$ cat config.mk
export PLATFORM = asap7
export DESIGN_NAME = ram_port_arbiter_flat
export DESIGN_NICKNAME = d
export VERILOG_FILES = /design/src/rtl/ram_port_arbiter_if.sv /design/src/rtl/ram_port_arbiter.sv /design/src/flat_wrapper.sv
export SDC_FILE = /design/constraint.sdc
export NUM_CORES = 1
export LEC_CHECK = 0
export ABC_CLOCK_PERIOD_IN_PS = 220
export CAP_MARGIN = 30
export CORE_MARGIN = 1.5
export CORE_UTILIZATION = 60
export CORNER = TC
export CTS_CLUSTER_SIZE = 30
export DETAILED_ROUTE_END_ITERATION = 6
export DONT_BUFFER_PORTS = 1
export PLACE_DENSITY = 0.75
export SLEW_MARGIN = 0
export SYNTH_ARGS = -nofsm -noshare
export SYNTH_HDL_FRONTEND = slang
export SYNTH_SLANG_ARGS = --single-unit
$ cat constraint.sdc
# times in ps, capacitances in fF
create_clock -name CLK -period 220 [get_ports CLK]
set_input_delay 22 -clock CLK [delete_from_list [all_inputs] [get_ports CLK]]
set_output_delay 22 -clock CLK [all_outputs]
set_load 2 [all_outputs]
$ cat src/rtl/ram_port_arbiter_if.sv
//------------------------------------------------------------------------------
// ram_port_arbiter_if : CPU, secondary-master and RAM macro signals of the arbiter
// Revision 1.0
//------------------------------------------------------------------------------
`default_nettype none

interface ram_port_arbiter_if #(
  parameter int AW = 12,
  parameter int DW = 16
);
  logic          CPU_EN;
  logic          CPU_WE;
  logic [1:0]    CPU_BE;
  logic [AW-1:0] CPU_ADDR;
  logic [DW-1:0] CPU_WDATA;
  logic          CPU_WAIT;

  logic          DMA_REQ;
  logic          DMA_WE;
  logic [1:0]    DMA_BE;
  logic [AW-1:0] DMA_ADDR;
  logic [DW-1:0] DMA_WDATA;
  logic          DMA_ACK;
  logic [DW-1:0] DMA_RDATA;
  logic          DMA_RVALID;

  logic          RAM_EN;
  logic          RAM_WE;
  logic [1:0]    RAM_BE;
  logic [AW-1:0] RAM_ADDR;
  logic [DW-1:0] RAM_DATA;
  logic [DW-1:0] RAM_Q;

  // Environment side: CPU path, secondary master and the RAM macro.
  modport master (
    output CPU_EN, CPU_WE, CPU_BE, CPU_ADDR, CPU_WDATA,
    input  CPU_WAIT,
    output DMA_REQ, DMA_WE, DMA_BE, DMA_ADDR, DMA_WDATA,
    input  DMA_ACK, DMA_RDATA, DMA_RVALID,
    input  RAM_EN, RAM_WE, RAM_BE, RAM_ADDR, RAM_DATA,
    output RAM_Q
  );

  modport slave (
    input  CPU_EN, CPU_WE, CPU_BE, CPU_ADDR, CPU_WDATA,
    output CPU_WAIT,
    input  DMA_REQ, DMA_WE, DMA_BE, DMA_ADDR, DMA_WDATA,
    output DMA_ACK, DMA_RDATA, DMA_RVALID,
    output RAM_EN, RAM_WE, RAM_BE, RAM_ADDR, RAM_DATA,
    input  RAM_Q
  );
endinterface

`default_nettype wire

$ cat src/rtl/ram_port_arbiter.sv
//------------------------------------------------------------------------------
// ram_port_arbiter : CPU-priority sharing of the MCU RAM with a secondary master.
// Optional starvation guard: define RAM_ARB_STARVE_EN.  Revision 1.0
//------------------------------------------------------------------------------
`default_nettype none

module ram_port_arbiter #(
  parameter int AW           = 12,
  parameter int DW           = 16,
  parameter int STARVE_LIMIT = 8
) (
  input  wire logic           CLK,
  input  wire logic           RESET,
  ram_port_arbiter_if.slave   bus
);

  logic          force_grant;
  logic          dma_own;
  logic          ram_en;
  logic          ram_we;
  logic [1:0]    ram_be;
  logic [AW-1:0] ram_addr;
  logic [DW-1:0] ram_data;

  logic          rd_pend_q;
  logic          rvalid_q;
  logic [DW-1:0] rdata_q;

  if (STARVE_LIMIT < 1) begin : g_limit_invalid
  end

  // The secondary master is never granted while reset is held.
  always_comb begin
    dma_own  = ~RESET & bus.DMA_REQ & (~bus.CPU_EN | force_grant);
    ram_en   = 1'b0;
    ram_we   = 1'b0;
    ram_be   = 2'b00;
    ram_addr = bus.CPU_ADDR;
    ram_data = bus.CPU_WDATA;
    if (dma_own) begin
      ram_en   = 1'b1;
      ram_we   = bus.DMA_WE;
      ram_be   = bus.DMA_BE;
      ram_addr = bus.DMA_ADDR;
      ram_data = bus.DMA_WDATA;
    end else if (bus.CPU_EN) begin
      ram_en   = 1'b1;
      ram_we   = bus.CPU_WE;
      ram_be   = bus.CPU_BE;
    end
  end

  assign bus.RAM_EN   = ram_en;
  assign bus.RAM_WE   = ram_we;
  assign bus.RAM_BE   = ram_be;
  assign bus.RAM_ADDR = ram_addr;
  assign bus.RAM_DATA = ram_data;
  assign bus.DMA_ACK  = dma_own;

  // RAM Q carries the read one cycle after issue; capture it the cycle after that.
  always_ff @(posedge CLK) begin
    if (RESET) begin
      rd_pend_q <= 1'b0;
      rvalid_q  <= 1'b0;
      rdata_q   <= '0;
    end else begin
      rd_pend_q <= dma_own & ~bus.DMA_WE;
      rvalid_q  <= rd_pend_q;
      if (rd_pend_q) begin
        rdata_q <= bus.RAM_Q;
      end
    end
  end

  assign bus.DMA_RDATA  = rdata_q;
  assign bus.DMA_RVALID = rvalid_q;

`ifdef RAM_ARB_STARVE_EN
  localparam int SW = $clog2(STARVE_LIMIT + 1);

  logic [SW-1:0] starve_q;
  logic [SW-1:0] starve_d;
  logic          wait_q;
  logic          wait_d;

  // wait_q marks the single forced-grant cycle that follows a saturated count.
  always_comb begin
    starve_d = starve_q;
    if (!bus.DMA_REQ || dma_own) begin
      starve_d = '0;
    end else if (starve_q != SW'(STARVE_LIMIT)) begin
      starve_d = starve_q + 1'b1;
    end
    wait_d = bus.DMA_REQ & ~dma_own & (starve_d == SW'(STARVE_LIMIT));
  end

  always_ff @(posedge CLK) begin
    if (RESET) begin
      starve_q <= '0;
      wait_q   <= 1'b0;
    end else begin
      starve_q <= starve_d;
      wait_q   <= wait_d;
    end
  end

  assign force_grant  = wait_q & bus.DMA_REQ;
  assign bus.CPU_WAIT = wait_q;
`else
  assign force_grant  = 1'b0;
  assign bus.CPU_WAIT = 1'b0;
`endif

endmodule

`default_nettype wire

$ cat src/flat_wrapper.sv
// flat-port wrapper written by rule: the top's interface ports become plain ports
module ram_port_arbiter_flat 
#(
  parameter int AW           = 12,
  parameter int DW           = 16,
  parameter int STARVE_LIMIT = 8
)
  (CLK, RESET, bus_CPU_EN, bus_CPU_WE, bus_CPU_BE, bus_CPU_ADDR, bus_CPU_WDATA, bus_CPU_WAIT, bus_DMA_REQ, bus_DMA_WE, bus_DMA_BE, bus_DMA_ADDR, bus_DMA_WDATA, bus_DMA_ACK, bus_DMA_RDATA, bus_DMA_RVALID, bus_RAM_EN, bus_RAM_WE, bus_RAM_BE, bus_RAM_ADDR, bus_RAM_DATA, bus_RAM_Q);
  ram_port_arbiter_if #(.AW(AW), .DW(DW)) bus_i ();
  input  wire logic CLK;
  input  wire logic RESET;
  input wire logic [$bits(bus_i.CPU_EN)-1:0] bus_CPU_EN;
  input wire logic [$bits(bus_i.CPU_WE)-1:0] bus_CPU_WE;
  input wire logic [$bits(bus_i.CPU_BE)-1:0] bus_CPU_BE;
  input wire logic [$bits(bus_i.CPU_ADDR)-1:0] bus_CPU_ADDR;
  input wire logic [$bits(bus_i.CPU_WDATA)-1:0] bus_CPU_WDATA;
  output wire logic [$bits(bus_i.CPU_WAIT)-1:0] bus_CPU_WAIT;
  input wire logic [$bits(bus_i.DMA_REQ)-1:0] bus_DMA_REQ;
  input wire logic [$bits(bus_i.DMA_WE)-1:0] bus_DMA_WE;
  input wire logic [$bits(bus_i.DMA_BE)-1:0] bus_DMA_BE;
  input wire logic [$bits(bus_i.DMA_ADDR)-1:0] bus_DMA_ADDR;
  input wire logic [$bits(bus_i.DMA_WDATA)-1:0] bus_DMA_WDATA;
  output wire logic [$bits(bus_i.DMA_ACK)-1:0] bus_DMA_ACK;
  output wire logic [$bits(bus_i.DMA_RDATA)-1:0] bus_DMA_RDATA;
  output wire logic [$bits(bus_i.DMA_RVALID)-1:0] bus_DMA_RVALID;
  output wire logic [$bits(bus_i.RAM_EN)-1:0] bus_RAM_EN;
  output wire logic [$bits(bus_i.RAM_WE)-1:0] bus_RAM_WE;
  output wire logic [$bits(bus_i.RAM_BE)-1:0] bus_RAM_BE;
  output wire logic [$bits(bus_i.RAM_ADDR)-1:0] bus_RAM_ADDR;
  output wire logic [$bits(bus_i.RAM_DATA)-1:0] bus_RAM_DATA;
  input wire logic [$bits(bus_i.RAM_Q)-1:0] bus_RAM_Q;
  assign bus_i.CPU_EN = bus_CPU_EN;
  assign bus_i.CPU_WE = bus_CPU_WE;
  assign bus_i.CPU_BE = bus_CPU_BE;
  assign bus_i.CPU_ADDR = bus_CPU_ADDR;
  assign bus_i.CPU_WDATA = bus_CPU_WDATA;
  assign bus_CPU_WAIT = bus_i.CPU_WAIT;
  assign bus_i.DMA_REQ = bus_DMA_REQ;
  assign bus_i.DMA_WE = bus_DMA_WE;
  assign bus_i.DMA_BE = bus_DMA_BE;
  assign bus_i.DMA_ADDR = bus_DMA_ADDR;
  assign bus_i.DMA_WDATA = bus_DMA_WDATA;
  assign bus_DMA_ACK = bus_i.DMA_ACK;
  assign bus_DMA_RDATA = bus_i.DMA_RDATA;
  assign bus_DMA_RVALID = bus_i.DMA_RVALID;
  assign bus_RAM_EN = bus_i.RAM_EN;
  assign bus_RAM_WE = bus_i.RAM_WE;
  assign bus_RAM_BE = bus_i.RAM_BE;
  assign bus_RAM_ADDR = bus_i.RAM_ADDR;
  assign bus_RAM_DATA = bus_i.RAM_DATA;
  assign bus_i.RAM_Q = bus_RAM_Q;
  ram_port_arbiter #(.AW(AW), .DW(DW), .STARVE_LIMIT(STARVE_LIMIT)) u_core (.CLK(CLK), .RESET(RESET), .bus(bus_i));
endmodule
### Yosys cells after proc, flatten, opt, wreduce, memory -nomap -nowiden

Index checks and enable logic that the tools add are counted.

| operators by class | value |
|---|---|
| bitwise gates (word level) | 6 |
| mux-type cells | 8 |

Operators by type and width:

| operator | count |
|---|---|
| 16-bit two-way mux | 1 |
| 12-bit two-way mux | 1 |
| 1-bit two-way mux | 4 |
| 2-bit two-way mux | 2 |
| 1-bit AND | 3 |
| 1-bit inverter | 3 |

| word-level totals | value |
|---|---|
| output and inout bits | 51 |
| bits of input ports | 82 |
| word-level logic and storage cells | 17 |
| register bits | 18 |

### Depth between registers and ports, before layout

Gate-level depths: netlist (run 1).

| logic depth | value |
|---|---|
| depth after elaboration | 4 |
| depth in mapped cells | 5 |
| gate-level depth less buffers | 3 |

### Least setup slack after synthesis (run 1)

Ideal clock, no wire load.

| timing | value |
|---|---|
| kind | register to register |
| start point | register u_core.rd_pend_q |
| end point | register u_core.rdata_q[0], in the netlist u_core.bus.DMA_RDATA[0] |
| period minus slack after synthesis | 182.8 ps |
| data required time | 199.9 ps |
| arrival | 162.7 ps |
| setup slack | 37.2 ps |
| stages on the path, launching flop included | 4 |
| path buffers | 1 |
| cells stage by stage | DFFHQNx1 INVx1 BUFx2 OA211x2 |

RTL lines:

| item | line | text |
|---|---|---|
| start: declaration | ram_port_arbiter.sv:25 | `logic rd_pend_q;` |
| start signal: assignment | ram_port_arbiter.sv:67 | `rd_pend_q <= dma_own & ~bus.DMA_WE;` |
| end signal: assignment | ram_port_arbiter.sv:70 | `rdata_q <= bus.RAM_Q;` |
| end: declaration | ram_port_arbiter.sv:27 | `logic [DW-1:0] rdata_q;` |

No word-level cell between the ends.

### Final worst setup path (run 1)

| timing | value |
|---|---|
| start point | input port bus_DMA_REQ |
| end point | output port bus_RAM_DATA[14] |

| between the ends | value |
|---|---|
| longest elaborated chain between the ends | 3 |

RTL lines:

| item | line | text |
|---|---|---|
| start: declaration | flat_wrapper.sv:18 | `input wire logic [$bits(bus_i.DMA_REQ)-1:0] bus_DMA_REQ;` |
| 1-bit AND (2 in series) | ram_port_arbiter.sv:34 | `dma_own = ~RESET & bus.DMA_REQ & (~bus.CPU_EN \| force_grant);` |
| 16-bit two-way mux | ram_port_arbiter.sv:40 | `if (dma_own) begin` |
| end: declaration | flat_wrapper.sv:30 | `output wire logic [$bits(bus_i.RAM_DATA)-1:0] bus_RAM_DATA;` |

No other way between the ends.

==> results.md, run 1 <==
* Skew-Pair Late Insertion Delay at 44 ps
* I/O pin total at about 130
* NetSw at approximately 0.057 mW
* DP HPWL at roughly 440 um
* Synth top area share at 29.3%
* Gr ovfl total at 0
* Internal at 0.144 mW
* All-Layer GR Usage at 8.32%
* Syn. warnings at 1
* Clock power frac at approximately a quarter
* Unique cell type count in the Yosys netlist at 16
* Worst path bufs/invs at 1
* Global-route wire length before repair at roughly 740 um
* Register area share after synthesis at between 20% and 30%
* Maximum buffer depth of the clock tree at 2
* Startpoint types: input pin
* Top Family by Delay on Critical Path: simple AND/OR/NAND/NOR gates
* Share of cells above drive strength 1 at 51.0%
* Slew margin rel. at 65.7%
* Hold path depth at 2
* Period Utilization, post-route at 79.3%
* Syn Nets at 239
* Post-CTS setup buffer count at 0
* Status: completed
* Final ANT Viol Nets at 0
* Worst Setup End Kind: primary output
* Critical R2R Launch: u_core.rd_pend_q
* First-pass DRT Iterations at 2
* CTS tree: built
* Fmax at about 5700 MHz
* Area Overhead vs Synth at 2.68%
* Via count at 1504
* WL per Instance at 2.77 um
* Gate power share at 24.2%
* Sequential share of power at 50.3%
* Post-route design area at around 18 sq um
* Fin Hold WS at 12.9 ps
* Filler cell count at 150
* Worst-case vdd ir drop at about 5300 uV
* Minimum clock period at 174 ps
* Final setup viols at 0
* Synthesized area per cell at around 0.11 sq um
* TNS Setup at 0 ps
* Area contributors post-synth: DFFHQNx1 29%, AND4x1 18%, AO21x2 16%, OA211x2 9.8%, OR2x2 7.3%
* Worst Path Arrival at 152 ps
* Pwr/cell area at 10900 nW/um^2
* Worst R2R End: u_core.bus.DMA_RDATA[1]
* Leading area contributor after synthesis: DFFHQNx1
* Maxcap violations at 0
* Area of the core at 28.0 sq um
* Clk slew on worst S/H paths at 30 ps
* CTS buffer count at 3
* Post-CTS Resized at 0
* CTS root buffer: BUFx2
* Final hold vios at 0
* Worst-Margin Slew at 110 ps
* Die Ht at roughly 8.5 um
* Nets at 236
* # rows at 19
* Synthesized area at 17.9 sq um
* Worst Hold Launch: bus_RAM_Q[13]
* Sw frac at ~28%
* Vias per cell at around 8
* CP Data Required Time at 198 ps
* H-tree depth at 1
* R2R setup slack at about 50 ps
* Chip Width at 8.47 um
* Synth Instances at 157
* Reg area at 5.25 sq um
* Critical path fanouts, max at 33
* Crit-path max cell delay at 68 ps
* Utilization after layout at approximately 66%
* Clk sink count at 18
* Die area at 71.7 sq um
* Setup Skew at 2.82 ps
* DRC at 0
* Drt total wl at 529 um
* Initial Util at 64.1%
* Worst setup path class: input pin to primary output
* Hold-fix buffers at CTS at 7
* Seq cells post-synth at 18
* Slew Viols, Final at 0
* Initial DRC Count at 27
* Largest net degree at the start of global routing at 36
* Worst Hold Class: input pin to flop
* GP Congestion at 0.562
* Antenna cells at 0
* Endpoint, Worst Hold: u_core.bus.DMA_RDATA[13]
* Footprint of the multi-input gates at 9.99 sq um
* Leakage power at 16.5 nW
* Critical-path cell list: INVx2 > OR3x2 > AO21x2
* Vias in the first global route at 1440
* DP Area at 17.6 sq um
* Register-to-Register Path Depth at 3
* RSZ-0062 raised after global routing: false
* Critical path's slowest cell: OR3x2
* # port buffers at 0
-- through the flow --
stage | std cells | setup slack (ps) | total power, mW
floorplan | 157 | 37.2 | 0.156
global placement | 180 | 54.1 | 0.152
detailed placement | 180 | 51.2 | 0.153
CTS | 191 | 50.5 | 0.203
global route | 191 | 44.2 | 0.207
finish | 191 | 45.6 | 0.201
-- Yosys cell counts (all sizes together) --
cell type and instances:
OA21 1, OR3 1, OA211 15, DFFHQN 18, AO21 32, NOR2 2
INV 22, AND2 2, OR2 15, BUF 17, AND4 31, TIELO 1
-- routing by layer --
metal / vias up / wire length, um / global-route usage (%)
M1: 547 / - / -
M2: 711 / 165 / 16.5
M3: 176 / 187 / 13.5
M4: 68 / 99 / 5.91
M5: 2 / 77 / 5.83
M6: 0 / 0 / 0
M7: - / 0 / 0
-- cell usage in the layout, fill, tap and decap left out, types with 3 or more instances in the layout --
cell	instances
INVx2	3
INVx1	19
BUFx2	10
DFFHQNx1	18
OR2x2	15
AO21x2	28
AND4x1	31
AO21x1	4
OA211x2	15
-- power groups by stage --
stage | sequential (mW) | clock [mW] | combinational [mW]
6_report | 0.101 | 0.0515 | 0.0487
5_1_grt | 0.101 | 0.0546 | 0.0508
4_1_cts | 0.101 | 0.0520 | 0.0492
3_5_place_dp | 0.106 | 0 | 0.0473
3_3_place_gp | 0.106 | 0 | 0.0467
2_1_floorplan | 0.106 | 0 | 0.0505
-- worst max path at each step --
| stage | cells past startpoint | slack (ps) | startpoint | end |
|---|---|---|---|---|
| global route | 3 | 44 | u_core.rd_pend_q | u_core.bus.DMA_RDATA[1] |
| floorplan | 3 | 37 | u_core.rd_pend_q | u_core.bus.DMA_RDATA[0] |
| CTS | 3 | 51 | u_core.rd_pend_q | u_core.bus.DMA_RDATA[1] |
| finish | 3 | 46 | bus_DMA_REQ | bus_RAM_DATA[14] |
| global placement | 3 | 54 | u_core.rd_pend_q | u_core.bus.DMA_RDATA[1] |
| detailed placement | 3 | 51 | bus_DMA_REQ | bus_RAM_DATA[11] |
-- worst reg2reg max path: cells and delay by family, from the launching register on --
kind            cells  stage delay [ps]
flops               1               57
buf+inv             1               50
simple gates        1               32
compound gates      1               20
-- sequential cells by signal, summed over array words and instances (netlist names) --
name	count
u_core.bus.DMA_RVALID	1
u_core.bus.DMA_RDATA	16
u_core.rd_pend_q	1
-- cells by family (layout without fill, tap and decap cells) --
family | count (synthesis) | count (layout) | share of synthesized area (%)
buf+inv | 39 | 35 | 14.8
flops | 18 | 18 | 29.3
other cells | 1 | 1 | 0.244
compound gates | 48 | 48 | 28.2
simple gates | 51 | 51 | 27.5
-- area by class of cell --
class | instances | share of cell area [%]
tie cells | 1 | 0.238
repair buffers | 9 | 3.72
well taps | 38 | 6.02
multi-input cells | 99 | 54.2
clock buffers | 4 | 1.82
flip-flops and latches | 18 | 28.5
inverters | 22 | 5.46
(Power assumes the default switching activity.)
==> run 2: changes to the inputs <==
Settings changed: ABC_CLOCK_PERIOD_IN_PS 220 to 140, CORE_UTILIZATION 60 to 56, PLACE_DENSITY 0.75 to 0.74.
Clock period 220 ps to 140 ps, I/O delays scaled along.
==> results.md, run 2 (synthesized netlist as in run 1, its figures left out) <==
* Initial Util at 59.1% (-5.0 points)
* Slew Viols, Final at 0 (unchanged)
* Final hold vios at 0 (unchanged)
* Worst setup path class: flop to flop
* Fmax at 5940 MHz
* Slew margin rel. at 87.6% (+22 points)
* Minimum clock period at 168 ps
* Global-route wire length before repair at 823 um (+11%)
* Clk slew on worst S/H paths at 33 ps (+3 ps)
* Setup Skew at 4.84 ps (+2.02 ps)
* Skew-Pair Late Insertion Delay at 47 ps (+2 ps)
* Vias per cell at 7.76 (-1.4%)
* Drt total wl at 575 um (+8.7%)
* Final Worst Setup Slack at -28.3 ps (-73.9 ps)
* Worst-Margin Slew at 39.8 ps (-69.9 ps)
* Top Family by Delay on Critical Path: flip-flops
* Leakage power at 21.1 nW (+28%)
* TNS Setup at -382 ps (-382 ps)
* Vias in the first global route at 1541 (+7.0%)
* DP Cell Count at 190 (+5.6%)
* GP Congestion at 0.548 (-2.6%)
* Die area at 75.0 sq um (+4.6%)
* Antenna cells at 0 (unchanged)
* CTS root buffer: BUFx2
* Status: finished with violations
* Leading cell types in the layout, fill and taps excluded: 31 x AND4x1, 29 x AO21x2, 17 x DFFHQNx1
* Chip Width at 8.66 um (+2.3%)
* First-pass DRT Iterations at 4 (+2)
* Footprint of the multi-input gates at 10.0 sq um (+0.15%)
* # rows at 20 (+1)
* All-Layer GR Usage at 8.32% (about the same)
* I/O pin total at 133 (unchanged)
* Pre-CTS WS at -19.9 ps (-71.1 ps)
* RSZ-0062 raised after global routing: true
* Max reg flops at 16 (unchanged)
* H-tree depth at 1 (unchanged)
* CTS tree: built
* Fin Hold WS at 1.11 ps (-11.8 ps)
* Period Utilization, post-route at 120%
* Maximum buffer depth of the clock tree at 2 (unchanged)
* Die Ht at 8.66 um (+2.3%)
* DP Area at 18.8 sq um (+6.9%)
* Crit-path max cell delay at 75 ps (+7 ps)
* Startpoint types: flop
* Nets at 257 (+8.9%)
* Most common cell after layout, fill and taps aside: AND4x1
* Clk sink count at 18 (unchanged)
* Largest net degree at the start of global routing at 34 (-5.6%)
* Area Overhead vs Synth at 18.5%
* Worst-case vdd ir drop at 8930 uV (+69%)
* DP HPWL at 439 um (-0.88%)
* Worst Setup End Kind: flop
* Worst Hold Class: input pin to flop
* Worst path bufs/invs at 1 (unchanged)
* CTS buffer count at 3 (unchanged)
* Share of cells above drive strength 1 at 62.1% (+11 points)
* Reg area at 5.26 sq um (+0.28%)
* CP Data Required Time at 183 ps (-15 ps)
* WL per Instance at 2.69 um (-3.0%)
* Final setup viols at 17 (+17)
* Post-route design area at 21.3 sq um (+15%)
* Critical-path cell list: BUFx6f > OR2x2 > OA211x2
* Final ANT Viol Nets at 0 (unchanged)
* Initial DRC Count at 37 (+37%)
* Failing checks: negative setup slack
* Area of the core at 30.3 sq um (+8.4%)
* Worst Path Arrival at 211 ps (+59 ps)
* Utilization after layout at 70.1% (+4.3 points)
* Filler cell count at 157 (+4.7%)
* DRC at 0 (unchanged)
* Via count at 1661 (+10%)
* Gr ovfl total at 0 (unchanged)
* Power Total at 0.340 mW (+69%)
* # port buffers at 0 (unchanged)
* Critical path fanouts, max at 11 (-67%)
* Maxcap violations at 0 (unchanged)
* Pwr/cell area at 16000 nW/um^2 (+46%)
* Final std cells w/o fill at 214 (+12%)
* Critical path's slowest cell: DFFHQNx2
## run 2: cell types whose count changed in the layout (fill, tap and decap cells not counted), moves of 2 or more
cell     before  now
BUFx3         2    6
BUFx4f        1    3
BUFx12f       0    2
BUFx2        10   15
INVx1        19   12
INVx2         3    8
BUFx6f        0    7
## run 2: power breakdown
group          internal (mW)  switching, mW  total [mW]
Sequential             0.158        0.00206       0.160
Combinational         0.0487         0.0478      0.0965
Clock                 0.0352         0.0482      0.0834
Total                  0.242         0.0981       0.340
## run 2: per-layer routing
metal  vias up  global-route usage (%)  wire length [um]
M1         589                       -                 -
M2         801                    14.4               173
M3         199                    14.5               227
M4          72                    7.35               108
M5           0                    5.29                66
M6           0                       0                 0
M7           -                       0                 0
## run 2: layout make-up
type | count | area share (%)
multi-input cells | 99 | 47.1
flip-flops and latches | 18 | 24.8
repair buffers | 30 | 15.4
tie cells | 1 | 0.206
inverters | 22 | 5.49
clock buffers | 4 | 1.58
well taps | 40 | 5.49
## run 2: what timing repair did
item	in CTS	in global routing
hold buffers	7	6
resized for setup	0	20
setup buffers	0	2
pin swaps	0	4
gates cloned	0	5
hold endpoints to repair	3	6
setup endpoints to repair	17	54
## run 2: worst paths after layout
path	startpoint	end	slack, ps	cells after the start
max	u_core.rd_pend_q	u_core.bus.DMA_RDATA[15]	-28	3
min	bus_RAM_Q[0]	u_core.bus.DMA_RDATA[0]	1	2
min reg2reg	u_core.bus.DMA_RDATA[11]	u_core.bus.DMA_RDATA[11]	82	2
max reg2reg	u_core.rd_pend_q	u_core.bus.DMA_RDATA[15]	-28	3
==> run 3: changes to the inputs <==
Settings changed: GPL_TIMING_DRIVEN set to 0.
==> results.md, run 3 (synthesized netlist as in run 1, its figures left out) <==
* Area Overhead vs Synth at 18.1%
* Drt total wl at 567 um (-1.4%)
* Initial DRC Count at 29 (-22%)
* Final Worst Setup Slack at -26.1 ps (+2.23 ps)
* Vias in the first global route at 1521 (-1.3%)
* Critical Path End: u_core.bus.DMA_RDATA[8]
* WL per Instance at 2.63 um (-2.3%)
* Via count at 1622 (-2.3%)
* Startpoint types: flop
* H-tree depth at 1 (unchanged)
* Clock power frac at 24.2% (-0.3 points)
* Share of cells above drive strength 1 at 59.1% (-3.0 points)
* Pre-CTS WS at -32.2 ps (-12.4 ps)
* Chip Width at 8.66 um (unchanged)
* Setup Skew at 1.70 ps (-3.14 ps)
* Slew margin rel. at 87.2% (-0.41 points)
* Worst setup path class: flop to flop
* Maxcap violations at 0 (unchanged)
* Worst R2R End: u_core.bus.DMA_RDATA[8]
* Slew Viols, Final at 0 (unchanged)
* Initial Util at 59.1% (unchanged)
* Filler cell count at 182 (+16%)
* Largest net degree at the start of global routing at 11 (-68%)
* Final hold vios at 0 (unchanged)
* Fmax at 6020 MHz (+1.3%)
* I/O pin total at 133 (unchanged)
* Status: finished with violations
* All-Layer GR Usage at 8.40% (+0.079 points)
* Period Utilization, post-route at 119% (-1.6 points)
* Clk slew on worst S/H paths at 33 ps (about the same)
* # rows at 20 (unchanged)
* Wl on M2 at 194 um (+12%)
* Gr ovfl total at 0 (unchanged)
* M4 routed WL at 100 um (-7.4%)
* Global-route wire length before repair at 821 um (-0.24%)
* CTS root buffer: BUFx2
* Die Ht at 8.66 um (unchanged)
* Area of the core at 30.3 sq um (unchanged)
* Final ANT Viol Nets at 0 (unchanged)
* Pwr/cell area at 16000 nW/um^2 (+0.19%)
* CTS tree: built
* # port buffers at 0 (unchanged)
* Max reg flops at 16 (unchanged)
* Maximum buffer depth of the clock tree at 2 (unchanged)
* Worst setup path start: u_core.rd_pend_q
* DRC at 0 (unchanged)
* Sequential share of power at 47.1% (about the same)
* Vias per cell at 7.51 (-3.3%)
* Failing checks: negative setup slack
* Gate power share at 28.7% (+0.3 points)
* Skew-Pair Late Insertion Delay at 44 ps (-2 ps)
* Final setup viols at 44 (+27)
* Critical R2R Launch: u_core.rd_pend_q
* Nets at 259 (+0.78%)
* TNS Setup at -518 ps (-136 ps)
* Antenna cells at 0 (unchanged)
* Leakage power at 21.2 nW (+0.85%)
* Sw frac at 29.0% (+0.12 points)
* CTS buffer count at 3 (unchanged)
* Worst Path Arrival at 211 ps (about the same)
* Internal at 0.241 mW (-0.39%)
* GP Congestion at 0.551 (+0.68%)
* RSZ-0062 raised after global routing: true
* First-pass DRT Iterations at 2 (-2)
* Die area at 75.0 sq um (unchanged)
* Leading cell types in the layout, fill and taps excluded: 31 x AND4x1, 28 x AO21x2, 19 x BUFx2
* M3 wire length at 201 um (-11%)
* Worst Setup End Kind: flop
* Worst Hold Class: input pin to flop
* R2R setup slack at -26 ps (+2 ps)
* Fin Hold WS at 1.68 ps (+0.566 ps)
* NetSw at 0.0983 mW (+0.20%)
* Register-to-Register Path Depth at 3 (unchanged)
* Worst-Margin Slew at 41.1 ps (+1.31 ps)
* CP Data Required Time at 185 ps (+2 ps)
* Most common cell after layout, fill and taps aside: AND4x1
* Worst-case vdd ir drop at 12200 uV (+37%)
* Minimum clock period at 166 ps (-2.23 ps)
* DP HPWL at 459 um (+4.6%)
* Critical path fanouts, max at 5 (-6)
* Clk sink count at 18 (unchanged)
## run 3: changes by cell type in the layout (fill, tap and decap cells not counted), moves of 2 or more
| cell | change |
|---|---|
| INVx1 | +5 |
| BUFx4f | -2 |
| BUFx6f | +3 |
| BUFx2 | +4 |
| INVx2 | -4 |
## run 3: layout make-up
cell class	instances	area (sq um)	area share (%)
Multi-Input combinational cell	99	9.99	47.2
Sequential cell	18	5.26	24.9
Buffer	17	1.78	8.40
Timing Repair Buffer	15	1.55	7.30
Tap cell	40	1.17	5.51
Inverter	22	1.05	4.96
Clock buffer	4	0.335	1.58
Tie cell	1	0.0437	0.207
## run 3: worst min-delay path by stage
stage                                     endpoint          start  slack (ps)  cells past startpoint
after detailed placement          u_core.rd_pend_q     bus_DMA_WE           8                      1
final                     u_core.bus.DMA_RDATA[10]  bus_RAM_Q[10]           2                      2
after floorplan                   u_core.rd_pend_q     bus_DMA_WE           7                      1
after global placement            u_core.rd_pend_q     bus_DMA_WE           7                      1
after global routing      u_core.bus.DMA_RDATA[10]  bus_RAM_Q[10]         0.6                      2
after CTS                  u_core.bus.DMA_RDATA[0]   bus_RAM_Q[0]           3                      2
## run 3: power by group through the flow
stage / sequential (mW) / combinational (mW) / clock [mW]
floorplan: 0.166 / 0.0800 / 0
global route: 0.160 / 0.101 / 0.0861
global placement: 0.166 / 0.0870 / 0
CTS: 0.160 / 0.0920 / 0.0814
detailed placement: 0.166 / 0.0876 / 0
finish: 0.160 / 0.0973 / 0.0821
## run 3: worst max-delay path, stage by stage (launching register included)
cell and delay (ps):
DFFHQNx2 76, BUFx3 30, OR2x2 23, OA211x2 36
## run 3: metrics by stage
stage	utilization [%]	std cells	area (sq um)	total power, mW
2_1_floorplan	-	157	18.1	0.246
3_3_place_gp	63.6	197	19.3	0.253
3_5_place_dp	63.6	197	19.3	0.254
4_1_cts	66.9	210	20.3	0.333
5_1_grt	69.8	216	21.2	0.347
6_report	69.8	216	21.2	0.339
## run 3: repair_timing
item                                    CTS  global route
setup buffers                             2             1
pin swaps                                 4             4
hold buffers                              7             2
hold endpoints to repair                  3             2
gates cloned                              0             3
endpoints found under the setup margin   16            45
gates resized for setup                   0            11
## run 3: metal layers
layer | share of wire [%] | GRT usage (%)
M7 | 0 | 0
M6 | 0 | 0
M5 | 12 | 5.45
M4 | 18 | 6.39
M3 | 35 | 13.7
M2 | 34 | 16.4
